## src/rtl/ser2par_collector.sv

```systemverilog
// ser2par_collector: rebuilds LSB-first serial bit streams into w-bit words.
// The accumulator and the holding register form a two-level buffer, so the
// shifter can keep streaming while the consumer drains the previous word.
// Once both levels are full, bit_rdy drops until the holding register drains.
module ser2par_collector #(
    parameter int w = 8
) (
    input  logic                 clk,
    input  logic                 rst,
    input  logic                 clr,
    input  logic                 bit_in,
    input  logic                 bit_vld,
    output logic                 bit_rdy,
    output logic [w-1:0]         data_out,
    output logic                 out_vld,
    input  logic                 out_rdy,
    output logic [$clog2(w)-1:0] bit_cnt
);

    localparam int CW = $clog2(w);

    typedef enum logic {
        COLLECT = 1'b0,
        STALL   = 1'b1
    } state_t;

    state_t          state;
    state_t          state_nxt;
    logic [w-1:0]    acc;
    logic [CW-1:0]   cnt;
    logic            accept;
    logic            complete;
    logic            xfer;
    logic            hold_free;
    logic [w-1:0]    word;

    assign accept    = bit_vld && (state == COLLECT);
    assign complete  = accept && (cnt == CW'(w - 1));
    assign xfer      = out_vld && out_rdy;
    assign hold_free = !out_vld || out_rdy;
    assign word      = {bit_in, acc[w-1:1]};

    // State register
    always_ff @(posedge clk) begin
        if (rst) begin
            state <= COLLECT;
        end else begin
            state <= state_nxt;
        end
    end

    // Next state: stall when a word completes with the holding register busy,
    // and leave the stall once that register drains
    always_comb begin
        state_nxt = state;
        if (clr) begin
            state_nxt = COLLECT;
        end else begin
            case (state)
                COLLECT: if (complete && !hold_free) state_nxt = STALL;
                STALL:   if (xfer)                   state_nxt = COLLECT;
                default: state_nxt = COLLECT;
            endcase
        end
    end

    // Outputs decoded from state only, so out_rdy never reaches bit_rdy combinationally
    always_comb begin
        bit_rdy = (state == COLLECT);
        bit_cnt = (state == COLLECT) ? cnt : '0;
    end

    // Accumulator: shift in accepted bits, wrap the count on each completed word
    always_ff @(posedge clk) begin
        if (rst || clr) begin
            acc <= '0;
            cnt <= '0;
        end else if (accept) begin
            acc <= word;
            cnt <= complete ? '0 : cnt + CW'(1);
        end else if (state == STALL && xfer) begin
            acc <= '0;
        end
    end

    // Holding register: load a freshly completed word or the stalled word,
    // otherwise drop out_vld after a transfer (data_out keeps its last value)
    always_ff @(posedge clk) begin
        if (rst) begin
            data_out <= '0;
            out_vld  <= 1'b0;
        end else if (!clr && complete && hold_free) begin
            data_out <= word;
            out_vld  <= 1'b1;
        end else if (!clr && state == STALL && xfer) begin
            data_out <= acc;
            out_vld  <= 1'b1;
        end else if (xfer) begin
            out_vld  <= 1'b0;
        end
    end

endmodule
```

## config.mk

```make
export PLATFORM = asap7
export DESIGN_NAME = ser2par_collector
export DESIGN_NICKNAME = d
export VERILOG_FILES = /design/src/rtl/ser2par_collector.sv
export SDC_FILE = /design/constraint.sdc
export NUM_CORES = 1
export LEC_CHECK = 0
export BUFFER_PORTS_ARGS = -buffer_cell BUFx4_ASAP7_75t_R
export CORE_MARGIN = 1
export CORE_UTILIZATION = 28
export CORNER = TC
export DETAILED_ROUTE_END_ITERATION = 10
export GPL_TIMING_DRIVEN = 0
export PLACE_DENSITY = 0.45
export SYNTH_ARGS = -nofsm -noshare
export SYNTH_HDL_FRONTEND = slang
export SYNTH_SLANG_ARGS = --single-unit
```

## constraint.sdc

```tcl
# times in ps, capacitances in fF
create_clock -name clk -period 241 [get_ports clk]
set_input_delay 12.05 -clock clk [delete_from_list [all_inputs] [get_ports clk]]
set_output_delay 12.05 -clock clk [all_outputs]
set_load 5 [all_outputs]
```

==> flow_summary.json <==
{
  "status": "finished, final reports clean",
  "swShare_pct": 23.4,
  "synthFlopType": "DFFHQNx1",
  "cp.arrival_ps": 286,
  "vias": 1082,
  "drt_wl_total_microns": 265,
  "io_buffers": 17,
  "async_flop_share_pct": 0,
  "yosys.area_share.simple_pct": 30.0,
  "layout.area.seq_sq_um": 6.14,
  "synth-xor-area-share_pct": 1.07,
  "critPathLaunchType": "flop",
  "drc": 0,
  "syn_to_final_growth_pct": 26.4,
  "routedWlPerCell_microns": 1.37,
  "internal-power_uw": 140,
  "avgSynthCellArea_sq_um": 0.128,
  "drt_pass1_iterations": 3,
  "p_per_area_nw_per_um2": 9610,
  "finalSetupViolCount": 0,
  "synth_compound_area_share_pct": 19.1,
  "ant_nets": 0,
  "clock_sinks": 21,
  "p_switching_uw": 42.6,
  "die-height_microns": 9.32,
  "path_max_fanout": 8,
  "pwr-share-comb_pct": 8.3,
  "clk_pin_slew_ps": 38,
  "required_ps": 290,
  "criticalPathCategory": "reg -> reg",
  "layout_min_cycle_time_ps": 237,
  "clockBufferDepth": 2,
  "dieArea_sq_um": 86.8,
  "synth_comb_area_leader": "simple AND/OR/NAND/NOR gates",
  "vdd_drop_max_uv": 2320,
  "viasPerCell": 5.61,
  "clockPowerShare_pct": 34.9,
  "final_area_sq_um": 19.0,
  "yosysSeqAreaShare_pct": 40.8,
  "hold_viol": 0,
  "slew_violations": 0,
  "drv_cap": 0,
  "grt_pass1_vias": 991,
  "finalCritPeriodShare_pct": 98.2,
  "chipWidth_microns": 9.32,
  "placed_cell_area_sq_um": 18.3,
  "start_util_pct": 29.3,
  "synth_cells": 117,
  "dp_hpwl_microns": 198,
  "netlist-cell-type-count": 23,
  "cts_made_buffers": 3,
  "drt_iter0_markers": 24,
  "drive_above_1_share_pct": 37.6,
  "gr-total-overflow": 0,
  "worstMarginPinSlew_ps": 58.2,
  "multiInputGateArea_sq_um": 7.60,
  "num_io_pins": 19,
  "fillers": 268,
  "clock_latency_ps": 48,
  "cts-root-buf": "BUFx2",
  "rows": 26,
  "synthAdderAreaFrac_pct": 0,
  "track_usage_pct": 4.00,
  "grt_pass1_wl_microns": 443,
  "hold_path_class": "in -> reg",
  "seq_power_share_pct": 56.9,
  "finClkSkew_ps": 3.41,
  "netlist_top_cells_area": "DFFHQNx1, NAND2x1, OAI22x1",
  "max-slew-margin-rel_pct": 81.8,
  "gp_congestion": 0.493,
  "diodes": 0,
  "yosys.area.top_type_share_pct": 40.8,
  "ys_seq_elements": 21,
  "synth_area_sq_um": 15.0,
  "p_leak_nw": 18.3,
  "synth_fp_nets": 123,
  "rsz0062_at_grt": "false",
  "synth_top_cell_by_area": "DFFHQNx1",
  "grt_max_degree": 13,
  "cts_max_level": 1,
  "cts_tree": "built",
  "critPathCaptureType": "flop",
  "fin_tns_setup_ps": 0,
  "coreArea_sq_um": 51.2,
  "fmax_mhz": 4230,
  "yosys_warnings": 1,
  "finalNetCount": 148
}
-- power by group through the flow --
stage                     Clock [mW]  Sequential (mW)  Combinational [mW]
final                         0.0636            0.104              0.0150
after global routing          0.0672            0.104              0.0159
after CTS                     0.0651            0.104              0.0149
after detailed placement           0            0.108              0.0144
after global placement             0            0.108              0.0143
after floorplan                    0            0.108             0.00998
-- cell usage in the layout (no fill, tap or decap) --
master / synthesis / layout
OA21x2: 1 / 1
OAI22x1: 8 / 8
BUFx2: 3 / 9
NOR2x2: 0 / 1
OAI21x1: 1 / 1
INVx1: 15 / 15
AO32x1: 8 / 8
NAND2x2: 1 / 1
AO31x2: 1 / 1
XNOR2x2: 1 / 1
AO21x1: 1 / 1
DFFHQNx2: 0 / 1
AND4x1: 1 / 1
BUFx10: 0 / 1
NAND2x1: 17 / 17
BUFx6f: 1 / 1
AND2x2: 13 / 13
OR5x1: 1 / 1
OR3x1: 1 / 1
INVx2: 1 / 1
OA211x2: 2 / 2
NOR2x1: 12 / 11
BUFx3: 3 / 3
AND3x1: 2 / 2
OR4x1: 2 / 2
BUFx4: 0 / 17
DFFHQNx1: 21 / 20
-- cells by family after synthesis --
kind of cell | after synthesis
flip-flops | 21
AO/OA/AOI/OAI | 22
XOR/XNOR | 1
AND/OR/NAND/NOR | 50
buffers and inverters | 23
-- state kept, by name, indices dropped and copies added (netlist names) --
| name | cells |
|---|---|
| acc | 8 |
| data_out | 8 |
| cnt | 3 |
| state | 1 |
| out_vld | 1 |
-- final timing paths --
| path | slack (ps) | end | start | cells past startpoint |
|---|---|---|---|---|
| worst max-delay path | 4 | data_out[0] | state | 5 |
| worst min-delay path | 3 | acc[7] | bit_in | 4 |
| worst max register to register | 4 | data_out[0] | state | 5 |
| worst min register to register | 71 | acc[0] | acc[0] | 2 |
-- through the flow --
step	setup WS [ps]	hold WS [ps]	total power, mW	util, %	std cells
2_1_floorplan	2.52	26.6	0.118	-	117
3_3_place_gp	9.87	48.8	0.123	35.7	186
3_5_place_dp	12.0	48.9	0.123	35.7	186
4_1_cts	9.70	0.208	0.184	36.8	192
5_1_grt	0.267	1.35	0.187	37.1	193
6_report	4.31	2.75	0.182	37.1	193
-- Yosys cell counts (2+ instances only) --
cell type / count
BUFx3: 3
DFFHQNx1: 21
AO32x1: 8
AND2x2: 13
AND3x1: 2
NOR2x1: 12
OA211x2: 2
OR4x1: 2
BUFx2: 3
OAI22x1: 8
NAND2x1: 17
INVx1: 15
-- area by class of cell --
type,count,area share (%)
multi-input cells,73,40.0
flip-flops and latches,21,32.4
repair buffers,20,10.3
well taps,52,7.99
inverters,16,3.77
plain buffers,7,3.31
clock buffers,4,2.23
-- timing repair --
action,in CTS,in global routing
hold buffers,2,1
gates resized for setup,0,1
hold endpoints to repair,2,1
setup endpoints to repair,0,1
setup buffers,0,0
-- per-layer routing --
layer	vias up	global-route usage [%]	routed length [microns]	part of all wire, %
M6	0	0	0	0
M5	0	2.89	19	7.2
M1	436	-	-	-
M7	-	0	0	0
M3	58	7.38	115	43
M4	18	0.844	16	6.0
M2	570	8.60	114	43
-- worst max-delay path, cell delays in order (launching register included) --
cell,delay (ps)
DFFHQNx2,66
BUFx6f,24
NAND2x2,10
OR5x1,62
OA21x2,42
AO32x1,32
(Power assumes the default switching activity.)
